### config.mk
export PLATFORM = asap7
export DESIGN_NAME = ram_loader
export DESIGN_NICKNAME = d
export VERILOG_FILES = /design/src/rtl/ram_loader.sv
export SDC_FILE = /design/constraint.sdc
export NUM_CORES = 1
export LEC_CHECK = 0
export ABC_AREA = 1
export BUFFER_PORTS_ARGS = -buffer_cell BUFx2_ASAP7_75t_R
export CAP_MARGIN = 20
export CORE_MARGIN = 1
export CORE_UTILIZATION = 55
export CORNER = WC
export DETAILED_ROUTE_END_ITERATION = 16
export GPL_TIMING_DRIVEN = 0
export PLACE_DENSITY = 0.77
export REMOVE_ABC_BUFFERS = 1
export SKIP_CTS_REPAIR_TIMING = 1
export SYNTH_ARGS = -nofsm -noshare
export SYNTH_HDL_FRONTEND = slang
export SYNTH_SLANG_ARGS = --single-unit
### constraint.sdc
# times in ps, capacitances in fF
create_clock -name clk -period 600 [get_ports clk]
set_input_delay 60 -clock clk [delete_from_list [all_inputs] [get_ports clk]]
set_output_delay 60 -clock clk [all_outputs]
set_load 1 [all_outputs]
### src/rtl/ram_loader.sv
// ram_loader: streams RAM_DEPTH bytes into the program RAM, reads them back and
// compares additive checksums while holding the CPU in reset.
module ram_loader #(
   parameter int ADDR_WIDTH = 4,
   parameter int DATA_WIDTH = 8,
   parameter int RAM_DEPTH  = 16
) (
   input  logic                  clk,
   input  logic                  reset_n,
   input  logic                  start,
   input  logic                  byte_valid,
   input  logic [DATA_WIDTH-1:0] byte_data,
   output logic                  byte_ready,
   output logic                  ram_we,
   output logic [ADDR_WIDTH-1:0] ram_address,
   output logic [DATA_WIDTH-1:0] ram_wdata,
   input  logic [DATA_WIDTH-1:0] ram_rdata,
   output logic                  cpu_hold,
   output logic                  busy,
   output logic                  done,
   output logic                  error,
   output logic [DATA_WIDTH-1:0] checksum
);
   typedef enum logic [2:0] {IDLE, ACCEPT, WRITE, RD_ADDR, RD_WAIT, CHECK, DONE, ERROR} state_t;
   localparam logic [ADDR_WIDTH:0] DEPTH = (ADDR_WIDTH+1)'(RAM_DEPTH);
   state_t                state_q;
   logic [ADDR_WIDTH:0]   cnt_q, cnt_d;
   logic [DATA_WIDTH-1:0] wsum_q, rsum_q;
   logic                  byte_ready_q, ram_we_q, cpu_hold_q, busy_q, done_q, error_q;
   logic [ADDR_WIDTH-1:0] addr_q;
   logic [DATA_WIDTH-1:0] wdata_q, checksum_q;
   assign cnt_d = cnt_q + 1'b1;
   always_ff @(posedge clk or negedge reset_n) begin
      if (!reset_n) begin
         state_q      <= IDLE;
         cnt_q        <= '0;
         wsum_q       <= '0;
         rsum_q       <= '0;
         byte_ready_q <= 1'b0;
         ram_we_q     <= 1'b0;
         addr_q       <= '0;
         wdata_q      <= '0;
         cpu_hold_q   <= 1'b0;
         busy_q       <= 1'b0;
         done_q       <= 1'b0;
         error_q      <= 1'b0;
         checksum_q   <= '0;
      end else begin
         case (state_q)
            IDLE, DONE, ERROR: if (start) begin
               state_q      <= ACCEPT;
               cnt_q        <= '0;
               wsum_q       <= '0;
               rsum_q       <= '0;
               done_q       <= 1'b0;
               error_q      <= 1'b0;
               cpu_hold_q   <= 1'b1;
               busy_q       <= 1'b1;
               byte_ready_q <= 1'b1;
            end
            ACCEPT: if (byte_valid && byte_ready_q) begin
               wdata_q      <= byte_data;
               addr_q       <= cnt_q[ADDR_WIDTH-1:0];
               byte_ready_q <= 1'b0;
               ram_we_q     <= 1'b1;
               state_q      <= WRITE;
            end
            WRITE: begin
               ram_we_q <= 1'b0;
               wsum_q   <= wsum_q + wdata_q;
               if (cnt_d == DEPTH) begin
                  cnt_q   <= '0;
                  addr_q  <= '0;
                  state_q <= RD_ADDR;
               end else begin
                  cnt_q        <= cnt_d;
                  byte_ready_q <= 1'b1;
                  state_q      <= ACCEPT;
               end
            end
            // address already presented on entry; RAM registers it at the end of this cycle
            RD_ADDR: state_q <= RD_WAIT;
            RD_WAIT: begin
               rsum_q <= rsum_q + ram_rdata;
               cnt_q  <= cnt_d;
               if (cnt_d == DEPTH) state_q <= CHECK;
               else begin
                  addr_q  <= cnt_d[ADDR_WIDTH-1:0];
                  state_q <= RD_ADDR;
               end
            end
            CHECK: begin
               checksum_q <= wsum_q;
               done_q     <= (wsum_q == rsum_q);
               error_q    <= (wsum_q != rsum_q);
               cpu_hold_q <= 1'b0;
               busy_q     <= 1'b0;
               state_q    <= (wsum_q == rsum_q) ? DONE : ERROR;
            end
            default: state_q <= IDLE;
         endcase
      end
   end
   assign byte_ready  = byte_ready_q;
   assign ram_we      = ram_we_q;
   assign ram_address = addr_q;
   assign ram_wdata   = wdata_q;
   assign cpu_hold    = cpu_hold_q;
   assign busy        = busy_q;
   assign done        = done_q;
   assign error       = error_q;
   assign checksum    = checksum_q;
endmodule

## Yosys cells after proc, flatten, opt, wreduce, memory -nomap -nowiden

Cells that the tools add are included.

| word-level totals | value |
|---|---|
| register bits after elaboration | 49 |
| bits in latches | 0 |
| memory bits (writable) | 0 |
| memories | 0 |
| ROM bits | 0 |
| word-level logic and storage cells | 75 |
| output and inout port bits | 26 |
| input bits | 20 |

| cells by class | value |
|---|---|
| reduce and logical (&&, ||, !) cells | 19 |
| div/mod/pow operators | 0 |
| bitwise operators | 0 |
| order comparisons | 0 |
| shifts and indexed selects | 0 |
| multiplexer cells | 26 |
| add/sub/neg operators | 3 |
| equal/unequal tests | 15 |
| multipliers | 0 |

Operators with widths:

| cell | number |
|---|---|
| $pmux 8 s2 | 2 |
| $pmux 3 s6 | 1 |
| $add 8x8->8 | 2 |
| $pmux 5 s3 | 1 |
| $reduce_and 2->1 | 7 |
| $eq 3x3->1 const B | 4 |
| $mux 4 | 3 |
| $pmux 4 s3 | 1 |
| $mux 5 | 2 |
| $ne 2x2->1 const B | 5 |
| $mux 3 | 3 |
| $reduce_bool 3->1 | 3 |
| $eq 8x8->1 | 1 |
| $mux 8 | 1 |
| $ne 8x8->1 | 1 |
| $pmux 1 s2 | 4 |
| $reduce_and 4->1 | 2 |
| $reduce_bool 2->1 | 4 |
| $eq 3x2->1 const B | 2 |
| $mux 1 | 6 |
| $add 5x1->5 const B | 1 |
| $eq 5x5->1 const B | 1 |
| $eq 3x1->1 const B | 1 |
| $logic_not 3->1 | 1 |
| other kinds (4) | 4 |

## Depth between registers and ports, before layout

Gate-level depths: netlist (run 1).

| depth | value |
|---|---|
| depth after elaboration | 4 |
| depth in mapped cells | 8 |
| depth with buffers taken out | 8 |

## Least setup slack after synthesis (run 1)

OpenSTA, ideal clock, no wires.

| timing | value |
|---|---|
| path type | register -> register |
| from | reg state_q[2] |
| to | reg rsum_q[1] |
| clock period less this slack | 399.7 ps |
| required time | 559.0 ps |
| stages on the path, launching flop included | 9 |
| buffers on the path | 0 |
| arrival | 358.8 ps |
| setup slack | 200.3 ps |
| setup time | 41.0 ps |
| cells stage by stage | DFFASRHQNx1 > INVx3 > NAND2x2 > AND2x4 > NAND2x2 > NOR2x2 > NOR2x2 > INVx2 > OAI22x1 |

| between the ends | value |
|---|---|
| longest elaborated chain between the ends | 4 |
| elaborated cells between the ends (all ways) | 9 |
| classes of those cells | 4 x eq/ne; 1 x mux; 4 x reduce/logical |

Ends and longest elaborated chain:

| what | RTL line | RTL |
|---|---|---|
| start, declared | 26 | `state_t state_q;` |
| start signal, assigned | 98 | `state_q <= (wsum_q == rsum_q) ? DONE : ERROR;` |
| $eq 3x3->1 or $logic_not 3->1 (tied branches) | 49 | `case (state_q)` |
| $reduce_or 3->1 | 49 |  |
| $ne 2x2->1 (no line) or $reduce_bool 2->1 (tied branches) | n/a |  |
| $reduce_and 2->1 (no line) | n/a |  |
| end signal, assigned | 84 | `rsum_q <= rsum_q + ram_rdata;` |
| end, declared | 28 | `logic [DATA_WIDTH-1:0] wsum_q, rsum_q;` |

Several ways; a longest one is shown, not always the timed one.
A chain may end at the register's enable or synchronous reset.

## Worst setup path after layout (run 1)

| timing | value |
|---|---|
| from | reg state_q[2] |
| to | reg error_q (netlist: error) |

| between the ends | value |
|---|---|
| longest elaborated chain between the ends | 4 |
| elaborated cells between the ends (all ways) | 9 |
| classes of those cells | 4 x eq/ne; 1 x mux; 4 x reduce/logical |

Ends and longest elaborated chain:

| what | RTL line | RTL |
|---|---|---|
| $eq 3x3->1 or $logic_not 3->1 (tied branches) | 49 |  |
| $reduce_or 3->1 | 49 |  |
| $ne 2x2->1 (no line) or $reduce_bool 2->1 (tied branches) | n/a |  |
| $reduce_and 2->1 (no line) | n/a |  |
| end signal, assigned | 95 | `error_q <= (wsum_q != rsum_q);` |
| end, declared | 29 | `logic byte_ready_q, ram_we_q, cpu_hold_q, busy_q, done_q, error_q;` |

Several ways; a longest one is shown, not always the timed one.

==> results of run 1 <==
[registers in the layout, summed over array words and instances, names as in the netlist]
register,count
rsum_q,8
ram_we,1
wsum_q,8
state_q,3
checksum,8
error,1
cnt_q,5
byte_ready,1
ram_address,4
busy,1
ram_wdata,8
done,1
[metrics by stage]
stage / cells / power (uW) / hold slack, ps
finish: 542 / 489 / 16.5
global route: 542 / 512 / 10.1
CTS: 532 / 491 / -29.8
detailed placement: 526 / 456 / 77.7
global placement: 524 / 452 / 81.9
floorplan: 411 / 406 / 31.8
[logic make-up after synthesis]
group / after synthesis / synth area share
AND/OR/NAND/NOR: 117 / 0.226
adder cells (fa/ha/maj): 2 / 0.00822
other: 1 / 0.000880
AO/OA/AOI/OAI: 94 / 0.215
flip-flops: 49 / 0.374
XOR/XNOR: 28 / 0.0904
buffers and inverters: 82 / 0.0857
[worst max-delay path: cells and delay by family (launching register included)]
kind,cells,cell delay (ps)
flops,1,150
simple gates,3,208
compound gates,1,71
buf+inv,1,33
[power breakdown]
group / leakage, uW / switching [uW] / internal (uW)
Sequential: 0.104 / 35.0 / 111
Clock: 0.00896 / 22.4 / 12.2
Combinational: 0.431 / 166 / 142
[area by class of cell]
class,instances,share of cell area
Timing Repair Buffer,57,0.0778
Multi-Input combinational cell,241,0.463
Tap cell,68,0.0343
Inverter,72,0.0569
Tie cell,49,0.0370
Clock buffer,6,0.00982
Sequential cell,49,0.321
[cells in the final DEF (no fill, tap or decap), types with 2 or more instances in the layout]
| cell | synthesis | final |
|---|---|---|
| XOR2x2 | 20 | 20 |
| NOR2x2 | 7 | 7 |
| XNOR2x2 | 8 | 8 |
| INVx3 | 2 | 2 |
| INVx2 | 6 | 6 |
| BUFx2 | 4 | 60 |
| AND2x2 | 12 | 12 |
| AO21x1 | 22 | 22 |
| OAI21x1 | 38 | 38 |
| AO22x2 | 3 | 3 |
| AND3x1 | 4 | 4 |
| NAND2x1 | 39 | 39 |
| AO32x1 | 2 | 2 |
| AOI22x1 | 3 | 3 |
| OAI22x1 | 6 | 6 |
| DFFASRHQNx1 | 49 | 49 |
| NOR2x1 | 40 | 40 |
| FAx1 | 2 | 2 |
| OR3x1 | 5 | 5 |
| INVx1 | 64 | 64 |
| AOI21x1 | 15 | 15 |
| TIEHIx1 | 1 | 49 |
| OA21x2 | 2 | 2 |
| OR4x1 | 2 | 2 |
| NAND2x2 | 5 | 5 |
[synthesized netlist by cell type (all sizes together)]
| library cell | n |
|---|---|
| INV | 72 |
| DFFASRHQN | 49 |
| NOR2 | 47 |
| NAND2 | 44 |
| OAI21 | 38 |
| AO21 | 23 |
| XOR2 | 20 |
| AOI21 | 15 |
| AND2 | 13 |
| BUF | 10 |
| XNOR2 | 8 |
| OAI22 | 6 |
| OR3 | 5 |
| AND3 | 4 |
| AO22 | 4 |
| AOI22 | 3 |
| AO32 | 2 |
| FA | 2 |
| OA21 | 2 |
| OR4 | 2 |
| AND4 | 1 |
| NAND3 | 1 |
| OA22 | 1 |
| TIEHI | 1 |
[layer usage]
layer | global-route usage | up-vias | share of wire
M7 | 0 | - | 0
M6 | 0 | 0 | 0
M5 | 0.0195 | 0 | 0.030
M4 | 0.0197 | 32 | 0.071
M3 | 0.156 | 159 | 0.49
M2 | 0.188 | 1777 | 0.40
M1 | - | 1311 | -
[path summary, 6_finish.rpt]
path                               from            to  slack, ps  cells after the start
max                          state_q[2]         error        112                      5
min                             reset_n     rsum_q[6]         16                      3
max reg2reg                  state_q[2]         error        112                      5
min reg2reg                  byte_ready    byte_ready         81                      1
max in group asynchronous       reset_n          busy        530                      3
min in group clk           byte_data[3]  ram_wdata[3]         19                      3
==> qor.csv, run 1 <==
stage;metric;value;unit
layout;syn2layout_area_growth;16.5;%
synth;synth_area;49.7;sq um
global_route;grt_use_total;0.0785;
worst_hold_path;hold_class;input pin to asynchronous set/reset pin;
drt;antenna_left;0;
sta;drv_slew;0;
drt;viasPerCell;6.05;
sta;fmax;2.05;GHz
synth;synth.yosys.warnings;1;
cts;clockBufferDepth;2;
sta;finalCriticalPeriod;488;ps
global_route;grt.overflow.total;0;
floorplanning;die_y;11.5;um
synth;ys_ff_latch;49;
placement;dp_hpwl;674;um
worst_setup_path;cpPeakStageDelay;150;ps
global_route;grt_max_degree;21;
placement;gp_congestion;0.557;
floorplanning;initial_utilization;0.573;
layout;drive_gt1_frac;0.278;
run_status;status;finished clean;
drt;route.m4.wl;59;um
layout;seq_area;18.6;sq um
layout;diodes;0;
worst_setup_path;path_max_fanout;20;
placement;placed_area;56.6;sq um
layout;nFillCells;485;
layout;multi_input_area;26.8;sq um
floorplanning;io_pins;46;
pwr;vdd_ir_drop_max;2770;uV
placement;port-buffer-count;45;
drt;drt_first_iter_violations;74;
worst_setup_path;path_class;register to register;
run;drv_cap;0;
drt;dr.pass1.iters;4;
worst_setup_path;required;657;ps
layout;utilization;0.667;
pwr;p_leak;0.544;uW
cts;clk_latency;83;ps
sta;setup_violations;0;
worst_setup_path;start_kind;register;
sta;finalHoldViolations;0;
pwr;powerDensity;8450;nW/um^2
cts;clkSlewWorstSetupHoldPaths;63;ps
drt;drc;0;
sta;rsz0062_at_grt;no;
synth;syn_inst;373;
sta;fin_worst_skew;9.92;ps
cts;cts_root_buf;BUFx2;
drt;wl;826;um
floorplanning;core-area;86.8;sq um
worst_setup_path;cp_cell_sequence;INVx3, NAND2x2, NOR2x1, OAI21x1, NAND2x1;
cts;cts-htree-levels;2;
synth;yosysTopAreaCell;DFFASRHQNx1;
layout;nets;497;
cts;cts.sinks;49;
global_route;first_global_vias;3082;
global_route;grt_pass1_wl;1390;um
worst_setup_path;worstPathArrival;545;ps
sta;worstMarginPinSlew;280;ps
drt;vias;3279;
drt;wl_m2;333;um
synth;synth_top_area_share;0.374;
worst_setup_path;cp_slowest_cell;DFFASRHQNx1;
synth;synth_cell_types;34;
drt;m3_length;407;um
cts;cts_tree;built;
cts;numCtsBuffers;5;
sta;max_slew_margin;0.125;
placement;dp_worst_setup_slack;110;ps
floorplanning;die_area;132;sq um
synth;ys_seq_area_frac;0.374;
floorplanning;rows;34;
drt;wl_per_cell;1.52;um
layout;fin_area;57.9;sq um
sta;finalCritPeriodShare;0.814;
sta;worst_slack;112;ps
synth;yosys-top-cells-area;DFFASRHQNx1 37%, OAI21x1 8.9%, NOR2x1 7.0%;
sta;finalSetupTns;0;ps
synth;synth_area_per_cell;0.133;sq um
floorplanning;die_w;11.5;um
worst_setup_path;cp-end-kind;register;
No activity file was read; power rests on OpenSTA's default activity.
==> inputs of run 2 (changes only) <==
- clock period: 600 -> 490 ps (I/O delays scaled with it)
==> run 2 against run 1 <==
Compared with the run above:
- combinational power increased by 25%
- sequential power increased by 21%
- fmax increased by 6.5%
- cell area increased by 0.76%
- sequential cell count unchanged
- cell count increased by 1.1%
- total power increased by 24%
- non-clock buffer count increased by 6
- register-to-register slack got worse by 80 ps
- global-route usage unchanged
- critical endpoint is now ram_address[3]
- largest power group unchanged
==> qor.csv, run 2 (same netlist as run 1, synthesis figures left out) <==
stage;metric;value;unit;change
floorplanning;die_w;11.5;um;unchanged
drt;drt_first_iter_violations;81;;+9.5%
layout;mostFrequentLayoutCells;66 x BUFx2, 64 x INVx1, 49 x DFFASRHQNx1, 49 x TIEHIx1, 40 x NOR2x1;;
cts;cts_tree;built;;
floorplanning;core-area;86.8;sq um;unchanged
cts;numCtsBuffers;5;;unchanged
drt;vias;3316;;+1.1%
layout;drive_gt1_frac;0.288;;+0.00902
worst_setup_path;path_class;register to register;;
floorplanning;rows;34;;unchanged
cts;clockBufferDepth;2;;unchanged
pwr;p_leak;0.550;uW;+1.1%
cts;cts.sinks;49;;unchanged
placement;dp_worst_setup_slack;-0.214;ps;-110 ps
drt;wl;834;um;+0.97%
drt;antenna_left;0;;unchanged
floorplanning;die_y;11.5;um;unchanged
floorplanning;initial_utilization;0.573;;unchanged
layout;nets;503;;+1.2%
worst_setup_path;cp-end-kind;register;;
cts;clkSlewWorstSetupHoldPaths;65;ps;+2 ps
cts;cts-htree-levels;2;;unchanged
drt;wl_per_cell;1.52;um;-0.14%
floorplanning;die_area;132;sq um;unchanged
sta;finalSetupTns;0;ps;unchanged
global_route;grt_use_total;0.0785;;unchanged
worst_setup_path;required;543;ps;-115 ps
cts;cts_root_buf;BUFx2;;
worst_setup_path;rr_worst_depth;7;;+2
sta;finalCritPeriodShare;0.936;;+0.122
worst_setup_path;worstPathArrival;511;ps;-34 ps
worst_hold_path;hold_class;input pin to asynchronous set/reset pin;;
sta;drv_slew;0;;unchanged
sta;fin_worst_skew;9.15;ps;-0.775 ps
worst_setup_path;path_max_fanout;11;;-45%
pwr;powerDensity;10400;nW/um^2;+23%
sta;rsz0062_at_grt;no;;
global_route;grt.overflow.total;0;;unchanged
global_route;first_global_vias;3082;;unchanged
placement;port-buffer-count;45;;unchanged
pwr;vdd_ir_drop_max;3580;uV;+29%
drt;dr.pass1.iters;4;;unchanged
sta;fmax;2.18;GHz;+6.5%
sta;setup_violations;0;;unchanged
layout;utilization;0.672;;+0.00504
sta;worstMarginPinSlew;276;ps;-3.69 ps
run_status;status;finished clean;;
sta;finalHoldViolations;0;;unchanged
layout;diodes;0;;unchanged
drt;viasPerCell;6.05;;about the same
run;drv_cap;0;;unchanged
floorplanning;io_pins;46;;unchanged
worst_setup_path;start_kind;register;;
sta;worst_slack;31.3;ps;-80.4 ps
placement;gp_congestion;0.557;;unchanged
global_route;grt_pass1_wl;1390;um;unchanged
sta;max_slew_margin;0.137;;+0.0115
drt;drc;0;;unchanged
sta;holdWs;6.26;ps;-10.2 ps
placement;dp_hpwl;674;um;unchanged
layout;final_common_cell;BUFx2;;
sta;finalCriticalPeriod;459;ps;-29.6 ps
layout;syn2layout_area_growth;17.4;%;
global_route;grt_max_degree;21;;unchanged
cts;clk_latency;83;ps;about the same
-- run 2: changes by cell type in the layout (fill, tap and decap cells not counted), sizes merged --
cell / delta
BUF: +6
-- run 2: layout make-up --
type,instances,area (sq um)
clock buffer,6,0.569
sequential,49,18.6
fill,483,28.4
multi-input combinational,241,26.8
inverter,72,3.30
tie,49,2.14
timing repair buffer,63,4.94
tap,68,1.98
-- run 2: metrics by stage --
stage	cells	total power (uW)	cell area, sq um
after global placement	524	553	56.1
final	548	604	58.3
after CTS	532	601	57.2
after global routing	548	633	58.3
after floorplan	411	497	50.8
after detailed placement	526	559	56.6
-- run 2: per-layer routing --
layer  vias to the layer above  routed length [um]  global-route usage
M7                           -                   0                   0
M6                           0                   0                   0
M5                           0                  27              0.0195
M4                          32                  67              0.0197
M3                         160                 412               0.156
M2                        1801                 327               0.188
M1                        1323                   -                   -
-- run 2: final timing paths --
path,start,endpoint,slack (ps)
worst min-delay path,reset_n,rsum_q[6],6
worst max-delay path,state_q[1],ram_address[3],31
worst min register to register,byte_ready,byte_ready,81
worst max register to register,state_q[1],ram_address[3],31
max in group asynchronous,reset_n,busy,430
min in group clk,byte_data[3],ram_wdata[3],9
-- run 2: critical path, stage by stage (launching register included) --
cell	delay, ps
DFFASRHQNx1	133
NAND2x2	61
NOR2x2	65
INVx3	50
NOR2x2	44
INVx2	27
NAND3x2	24
OAI21x1	21
-- run 2: report_power, final --
part           internal, uW  switching, uW  total (uW)
registers               135           40.4         176
clock network          15.0           27.1        42.1
logic                   178            208         386
==> inputs of run 3 (changes only) <==
- ABC_AREA: 1 -> default
- PLACE_DENSITY: 0.77 -> 0.78
==> run 3 against run 2 <==
Compared with the run above:
- register-to-register slack worse by 58 ps
- first-iteration DRC count rose by 11%
- non-clock buffer count grew 34
- critical path type unchanged
- the flow now finishes with violations (setup timing)
- highest routed layer unchanged
==> qor.csv, run 3 <==
stage;metric;value;unit;change
worst_setup_path;path_max_fanout;4;;-7
floorplanning;rows;34;;unchanged
drt;dr.pass1.iters;3;;-1
cts;clockBufferDepth;2;;unchanged
placement;dp_worst_setup_slack;-134;ps;-134 ps
run_status;violations;setup timing;;
synth;yosys-top-cells-area;DFFASRHQNx1 38%, OA21x2 8.4%, NAND2x1 6.3%;;
floorplanning;io_pins;46;;unchanged
synth;syn_inst;361;;-3.2%
pwr;vdd_ir_drop_max;3160;uV;-12%
floorplanning;core-area;85.8;sq um;-1.1%
synth;synthArstFlopShare;1.00;;unchanged
sta;finalHoldViolations;0;;unchanged
sta;holdWs;7.82;ps;+1.56 ps
floorplanning;die_area;129;sq um;-2.2%
sta;max_slew_margin;0.596;;+0.459
layout;syn2layout_area_growth;22.4;%;
sta;fmax;1.94;GHz;-11%
synth;ys_seq_area_frac;0.384;;+0.0101
sta;drv_slew;0;;unchanged
worst_hold_path;min_path_cells;3;;
sta;rsz0062_at_grt;yes;;
cts;cts_root_buf;BUFx2;;
drt;m3_length;467;um;+13%
worst_hold_path;hold_class;input pin to register;;
drt;wl;902;um;+8.2%
global_route;grt.overflow.total;0;;unchanged
drt;viasPerCell;6.35;;+4.9%
global_route;grt_use_total;0.0829;;+0.00439
placement;gp_congestion;0.530;;-4.9%
cts;numCtsBuffers;5;;unchanged
synth;yosysTopAreaCell;DFFASRHQNx1;;
cts;cts.sinks;49;;unchanged
sta;finalCritPeriodShare;1.05;;+0.118
worst_setup_path;cpPeakStageDelay;117;ps;-17 ps
floorplanning;initial_utilization;0.564;;-0.00869
worst_setup_path;cp_slowest_cell;DFFASRHQNx1;;
synth;yosysMostFrequentCell;INVx1;;
worst_setup_path;cp_cell_sequence;INVx1, AND2x2, FAx1, INVx1, MAJx2, AO221x1, NAND2x1, XNOR2x2, OA211x2, AOI21x1;;
worst_setup_path;worstPathArrival;576;ps;+64 ps
sta;fin_worst_skew;9.46;ps;+0.307 ps
drt;antenna_left;0;;unchanged
worst_setup_path;required;549;ps;+7 ps
cts;clk_latency;85;ps;+2 ps
synth;synth.yosys.warnings;1;;unchanged
drt;drc;0;;unchanged
worst_setup_path;crit_top_cell;INVx1;;
placement;port-buffer-count;45;;unchanged
sta;finalCriticalPeriod;517;ps;+57.9 ps
layout;nets;513;;+2.0%
floorplanning;die_y;11.4;um;-1.1%
worst_setup_path;start_kind;register;;
sta;worst_slack;-26.6;ps;-57.9 ps
cts;cts_tree;built;;
layout;final_common_cell;BUFx2;;
synth;synth_flop_cell;DFFASRHQNx1;;
synth;ys_ff_latch;49;;unchanged
drt;wl_m2;310;um;-5.2%
cts;cts-htree-levels;2;;unchanged
floorplanning;die_w;11.4;um;-1.1%
pwr;p_leak;0.560;uW;+1.8%
drt;wl_per_cell;1.61;um;+5.8%
global_route;grt_pass1_wl;1390;um;-0.22%
synth;synth_cell_types;34;;unchanged
layout;mostFrequentLayoutCells;96 x BUFx2, 58 x INVx1, 49 x DFFASRHQNx1, 49 x TIEHIx1, 40 x OA21x2;;
pwr;powerDensity;12000;nW/um^2;+16%
synth;synthTopCellsByCount;58 x INVx1, 49 x DFFASRHQNx1, 40 x OA21x2, 35 x NAND2x1, 29 x AO21x1;;
sta;worstMarginPinSlew;129;ps;-147 ps
global_route;first_global_vias;3075;;-0.23%
worst_setup_path;path_class;register to register;;
synth;synth_area_per_cell;0.134;sq um;+0.59%
cts;clkSlewWorstSetupHoldPaths;66;ps;about the same
drt;route.m4.wl;98;um;+46%
layout;nFillCells;426;;-12%
worst_setup_path;rr_worst_depth;10;;+3
sta;setup_violations;2;;+2
run;drv_cap;0;;unchanged
layout;diodes;0;;unchanged
synth;synth_area;48.4;sq um;-2.6%
worst_setup_path;cp-end-kind;register;;
global_route;grt_max_degree;21;;unchanged
placement;dp_hpwl;632;um;-6.2%
sta;finalSetupTns;-45.2;ps;-45.2 ps
synth;synth_top_area_share;0.384;;+0.0101
drt;drt_first_iter_violations;90;;+11%
run_status;status;finished with violations;;
drt;vias;3554;;+7.2%
layout;drive_gt1_frac;0.419;;+0.131
run 3: layer usage:
metal | global-route usage | share of wire | vias to the layer above
M5 | 0.0219 | 0.028 | 0
M2 | 0.190 | 0.34 | 1921
M3 | 0.169 | 0.52 | 221
M1 | - | - | 1380
M4 | 0.0240 | 0.11 | 32
M7 | 0 | 0 | -
M6 | 0 | 0 | 0
run 3: path summary, 6_finish.rpt:
| kind | start | slack (ps) | endpoint |
|---|---|---|---|
| worst max-delay path | rsum_q[0] | -27 | rsum_q[6] |
| worst min-delay path | ram_rdata[0] | 8 | rsum_q[0] |
| worst max register to register | rsum_q[0] | -27 | rsum_q[6] |
| worst min register to register | ram_we | 83 | ram_we |
| max in group asynchronous | reset_n | 414 | ram_wdata[2] |
| min in group asynchronous | reset_n | 23 | wsum_q[1] |
run 3: cell type report:
type	instances	area [sq um]	area share
clock buffers	8	0.919	0.0155
inverters	59	2.60	0.0438
flip-flops and latches	49	18.6	0.314
multi-input cells	230	25.4	0.429
tie cells	49	2.14	0.0362
repair buffers	97	7.60	0.128
well taps	68	1.98	0.0335
run 3: cell families after synthesis:
| kind of cell | Yosys count | share of synthesized area |
|---|---|---|
| AOI/OAI and AO/OA | 110 | 0.244 |
| and+or+nand+nor | 83 | 0.154 |
| buffers and inverters | 81 | 0.0986 |
| DFF | 49 | 0.384 |
| xor gates and xnor gates | 24 | 0.0802 |
| adders and majority gates | 13 | 0.0383 |
| other | 1 | 0.000904 |
run 3: critical path, delay by kind of cell (launching register included):
| family | cells | cell delay (ps) |
|---|---|---|
| DFF | 1 | 117 |
| AOI/OAI and AO/OA | 3 | 117 |
| and+or+nand+nor | 2 | 58 |
| buffers and inverters | 2 | 53 |
| xor gates and xnor gates | 1 | 57 |
| adders and majority gates | 2 | 90 |
run 3: through the flow:
stage | std cells | utilization | cell area, sq um | power [uW]
global route | 560 | 0.691 | 59.2 | 742
finish | 560 | 0.691 | 59.2 | 713
CTS | 510 | 0.641 | 55.0 | 666
detailed placement | 502 | 0.630 | 54.1 | 613
floorplan | 387 | - | 48.3 | 544
global placement | 500 | 0.625 | 53.6 | 605
run 3: power by group:
part / internal (uW) / switching [uW]
Sequential: 155 / 52.7
Clock: 25.7 / 29.3
Combinational: 252 / 197
Total: 433 / 279
